<file path="config.mk">
export PLATFORM = ihp-sg13g2
export DESIGN_NAME = gauss_conv_engine
export DESIGN_NICKNAME = d
export VERILOG_FILES = /design/src/rtl/gauss_conv_engine.sv
export SDC_FILE = /design/constraint.sdc
export NUM_CORES = 2
export LEC_CHECK = 0
export BUFFER_PORTS_ARGS = -buffer_cell sg13g2_buf_2
export CAP_MARGIN = 20
export CORE_MARGIN = 22
export CORE_UTILIZATION = 62
export DETAILED_ROUTE_END_ITERATION = 7
export HOLD_SLACK_MARGIN = 0.05
export MAX_ROUTING_LAYER = Metal4
export PLACE_DENSITY = 0.92
export SETUP_SLACK_MARGIN = 0.2
export SLEW_MARGIN = 20
export SYNTH_ARGS = -nofsm -noshare
export SYNTH_HDL_FRONTEND = slang
export SYNTH_SLANG_ARGS = --single-unit
</file>
<file path="constraint.sdc">
create_clock -name clk -period 6.95 [get_ports clk]
set_input_delay 0.3475 -clock clk [delete_from_list [all_inputs] [get_ports clk]]
set_output_delay 0.3475 -clock clk [all_outputs]
set_load 0.1 [all_outputs]
</file>
<file path="src/rtl/gauss_conv_engine.sv">
// gauss_conv_engine: applies a captured kernel to one pixel window, normalising by the weight sum.
// Define GAUSS_CONV_ROUND_EN for round-half-up normalisation (default truncates).
module gauss_conv_engine #(
    parameter int MAX_KERNEL = 7,
    parameter int PIX_W      = 8
) (
    input  logic                                          clk,
    input  logic                                          n_rst,
    input  logic                                          start,
    input  logic [$clog2(MAX_KERNEL)-1:0]                 kernel_size,
    input  logic [MAX_KERNEL-1:0][MAX_KERNEL-1:0][7:0]       kernel,
    input  logic [31:0]                                   sum,
    input  logic [MAX_KERNEL-1:0][MAX_KERNEL-1:0][PIX_W-1:0] window,
    output logic                                          busy,
    output logic                                          done,
    output logic [PIX_W-1:0]                              pixel_out,
    output logic                                          err
);
    localparam int KW = $clog2(MAX_KERNEL);
    typedef enum logic [1:0] {IDLE, MAC, DIV, OUT} state_t;
    state_t state;
    logic [MAX_KERNEL-1:0][MAX_KERNEL-1:0][7:0] kern_r;
    logic [MAX_KERNEL-1:0][MAX_KERNEL-1:0][PIX_W-1:0] win_r;
    logic [31:0] sum_r, acc, quo, acc_nxt;
    logic [KW-1:0] n_r, x, y;
    logic [4:0] cnt;
    logic [32:0] rem, rem_sh, dvd;
    logic [8+PIX_W-1:0] prod;
    logic [PIX_W-1:0] sat;
    logic err_f, x_last, last_tap, n_bad, fits;
    assign prod     = kern_r[x][y] * win_r[x][y];
    assign acc_nxt  = acc + 32'(prod);
    assign x_last   = x == n_r - KW'(1);
    assign last_tap = x_last && y == n_r - KW'(1);
    assign n_bad    = kernel_size == '0 || 32'(kernel_size) > MAX_KERNEL;
`ifdef GAUSS_CONV_ROUND_EN
    assign dvd = {1'b0, acc_nxt} + {2'b0, sum_r[31:1]};
`else
    assign dvd = {1'b0, acc_nxt};
`endif
    // Bit 32 of the dividend seeds the remainder so 32 iterations cover a 33-bit dividend.
    assign rem_sh = {rem[31:0], quo[31]};
    assign fits   = rem_sh >= {1'b0, sum_r};
    assign sat    = |quo[31:PIX_W] ? '1 : quo[PIX_W-1:0];
    assign busy   = state != IDLE || done;
    always_ff @(posedge clk or negedge n_rst) begin
        if (!n_rst) begin
            state     <= IDLE;
            kern_r    <= '0;
            win_r     <= '0;
            sum_r     <= '0;
            n_r       <= '0;
            x         <= '0;
            y         <= '0;
            cnt       <= '0;
            acc       <= '0;
            quo       <= '0;
            rem       <= '0;
            err_f     <= 1'b0;
            done      <= 1'b0;
            err       <= 1'b0;
            pixel_out <= '0;
        end else begin
            done <= 1'b0;
            err  <= 1'b0;
            case (state)
                IDLE: if (start) begin
                    kern_r <= kernel;
                    win_r  <= window;
                    sum_r  <= sum;
                    n_r    <= kernel_size;
                    acc    <= '0;
                    x      <= '0;
                    y      <= '0;
                    cnt    <= '0;
                    err_f  <= n_bad;
                    state  <= n_bad ? OUT : MAC;
                end
                MAC: begin
                    acc <= acc_nxt;
                    x   <= x_last ? '0 : x + KW'(1);
                    y   <= x_last ? y + KW'(1) : y;
                    if (last_tap) begin
                        quo   <= dvd[31:0];
                        rem   <= {32'b0, dvd[32]};
                        err_f <= sum_r == '0;
                        state <= sum_r == '0 ? OUT : DIV;
                    end
                end
                DIV: begin
                    rem   <= fits ? rem_sh - {1'b0, sum_r} : rem_sh;
                    quo   <= {quo[30:0], fits};
                    cnt   <= cnt + 5'd1;
                    state <= cnt == 5'd31 ? OUT : DIV;
                end
                OUT: begin
                    done      <= 1'b1;
                    err       <= err_f;
                    pixel_out <= err_f ? '0 : sat;
                    state     <= IDLE;
                end
            endcase
        end
    end
endmodule

</file>
==> results.ini <==
[outcome]
status=complete, but fails checks
violations=max-fanout violations

[cts]
cts_buffers=167
cts_sinks=939
cts_resized=0
cts_tree=done
clkSlewWorstSetupHoldPaths_ps=20
htreeDepth=5
cts_buffer_depth=4
clockRootBuffer=buf_16
clk_latency_ps=430

[yosys]
synth_top_area_share_pct=50.36
synth_area_leaders=dfrbpq_1 (50%), mux2_1 (19%), mux4_1 (5.8%), xnor2_1 (2.6%), o21ai_1 (2.3%)
ys_types=43
synth_seq_cells=939
syn_inst=4216
synth_most_common_cell=mux2_1
syn-cell-area_um2=91350
ys.flop_type=dfrbpq_1
syn_nets=5038
seq_area_frac_synth_pct=50.36
avgSynthCellArea_um2=21.67
synthTopCellsByCount=mux2_1 (967), dfrbpq_1 (939), buf_1 (253)
yosysTopAreaCell=dfrbpq_1
yosys_warnings=1

[layout]
regArea_um2=46000
fin_area_um2=108800
drive_gt1_share_pct=19.45
multi_input_area_um2=39740
finalNetCount=6308
fillerInstances=4923
area_delta_synth_final_pct=19.07
diodes=0

[detailed_routing]
post_drt_wl_per_cell_um=51.87
ant_nets=0
routed_wl_mm=285.0
vias_per_cell=8.136
drtPass1Iterations=5
drcViolationCount=0
drtIter0Drc=5285
vias=44710

[placed_design]
hpwl_mm=191.2
portBuffers=832
gp_congestion=0.8167
dpl_cell_area_um2=97350

[critical_path]
r2r-end=acc[19]$_DFFE_PN0P_
arrival_ps=6480
worstPathRequired_ps=7210
reg2regPathDepth=27
regToRegStartpoint=x[1]$_DFFE_PN0P_
r2r_setup_slack_ps=730
crit_fanout=8
path_class=reg2reg
crit_start=x[1]$_DFFE_PN0P_
critPathLaunchType=flip-flop
endpoint_kind=flip-flop

[floorplanning]
die_h_um=427.9
pin_count=833
die_x_um=427.9
fp.coreArea_um2=146400
taps=0
start_util_pct=62.39
die-area_um2=183100
rows=101

[timing]
drv_fanout=1
skew_ps=37.04
relSlewSlack_pct=67.41
rsz0062_at_grt=false
timing.final.hold_violations=0
fin_crit_ps=6216
fin_setup_tns_ps=0
worst_pin_slew_ps=817.1
fin_crit_sh_pct=89.43
slew_viol_final=0
fmax_mhz=160.9
finalSetupViolCount=0

[grt]
grt_first_pass_wirelength_mm=393.4
grt_usage_pct=26.65
grt_pass1_vias=42150
grt_overflow=0
grt_max_degree=17
grt_antenna_before_repair=1

[hold_path]
hold_start=sum[11]
hold_end=sum_r[11]$_DFFE_PN0P_
hold_class=in2reg
hold_depth=3

[flow_run]
max_cap_violations=0

-- per-layer routing --
layer / global-route usage (%) / wire [um] / vias up
Metal3: 26.77 / 111700 / 4127
Metal1: - / - / 18520
Metal5: - / 0 / -
Metal2: 49.21 / 133900 / 22050
Metal4: 3.928 / 39440 / 0
-- final cells by class --
type	instances	area share, %
Clock buffer	178	7.423
Inverter	66	0.3386
Multi-Input combinational cell	2768	36.54
Sequential cell	939	42.29
Timing Repair Buffer	1544	13.41
-- critical path: stages (launching register included) --
cell and delay (ps):
dfrbpq_1 370, buf_2 280, buf_1 250, buf_1 270, buf_1 310, buf_1 280
mux2_1 160, a221oi_1 80, o21ai_1 320, nand3_1 320, nor4_2 320, xor2_1 200
xnor2_1 170, xnor2_1 140, xnor2_1 270, nand2_1 180, mux2_1 180, nand3_1 150
xnor2_1 280, mux2_1 230, a21o_1 120, a21o_1 180, a221oi_1 270, buf_1 260
nor2_2 80, buf_1 160, a21o_1 150, a22oi_1 70
-- stage by stage --
step | hold WS [ps] | worst slack [ps] | util, % | std cells
floorplan | 271.9 | 3265 | - | 4216
global placement | 288.9 | 1216 | 66.48 | 5111
detailed placement | 291.1 | 959.1 | 66.48 | 5111
CTS | 50.01 | 838.0 | 74.12 | 5479
global route | 49.96 | 470.0 | 74.29 | 5495
finish | 125.1 | 734.5 | 74.29 | 5495
-- worst max-delay path by stage --
stage | end | slack (ps) | cells past startpoint
6_report | acc[19]$_DFFE_PN0P_ | 730 | 27
5_1_grt | quo[18]$_DFFE_PN0P_ | 470 | 27
4_1_cts | quo[18]$_DFFE_PN0P_ | 840 | 27
3_5_place_dp | quo[18]$_DFFE_PN0P_ | 960 | 25
3_3_place_gp | acc[19]$_DFFE_PN0P_ | 1220 | 26
2_1_floorplan | quo[26]$_DFFE_PN0P_ | 3260 | 30
-- timing repair --
action,in CTS,in global routing
setup buffers,0,1
hold buffers,190,15
hold endpoints to repair,190,15
setup endpoints to repair,0,8
-- kinds of logic after synthesis --
logic type / after synthesis / share of synthesized area (%)
AO/OA/AOI/OAI: 567 / 6.456
XOR/XNOR: 198 / 3.146
buffers and inverters: 509 / 6.139
flip-flops: 939 / 50.36
multiplexers: 1105 / 24.96
AND/OR/NAND/NOR: 898 / 8.938
-- registers in the layout (all words and copies together) (netlist names) --
name,count
kern_r,392
win_r,392
acc,32
quo,32
rem,32
sum_r,32
pixel_out,8
cnt,5
n_r,3
x,3
y,3
state,2
done,1
err,1
err_f,1
-- placed cells by master, fill, tap and decap left out, types with 2 or more instances in the layout --
master,instances
nor2_1,165
buf_1,499
mux4_1,138
nand2_2,2
nor2_2,11
inv_2,2
nand3_1,76
buf_16,178
and3_1,17
o21ai_1,232
a221oi_1,69
nand3b_1,11
mux2_1,967
a21oi_1,124
buf_2,840
dlygate4sd3_1,205
nor4_2,18
and2_1,54
or2_1,27
nor3_2,8
a22oi_1,79
xor2_1,36
dfrbpq_1,939
a21oi_2,4
nand2b_1,51
nand4_1,34
or3_1,14
or4_1,8
nor2b_1,81
a21o_1,58
and4_1,8
nand2_1,209
xnor2_1,162
nor4_1,37
nor3_1,63
inv_1,63
Power is left out: the tool's default activity adds up to more than one toggle a clock period on the data nets, which glitch-free logic cannot reach.
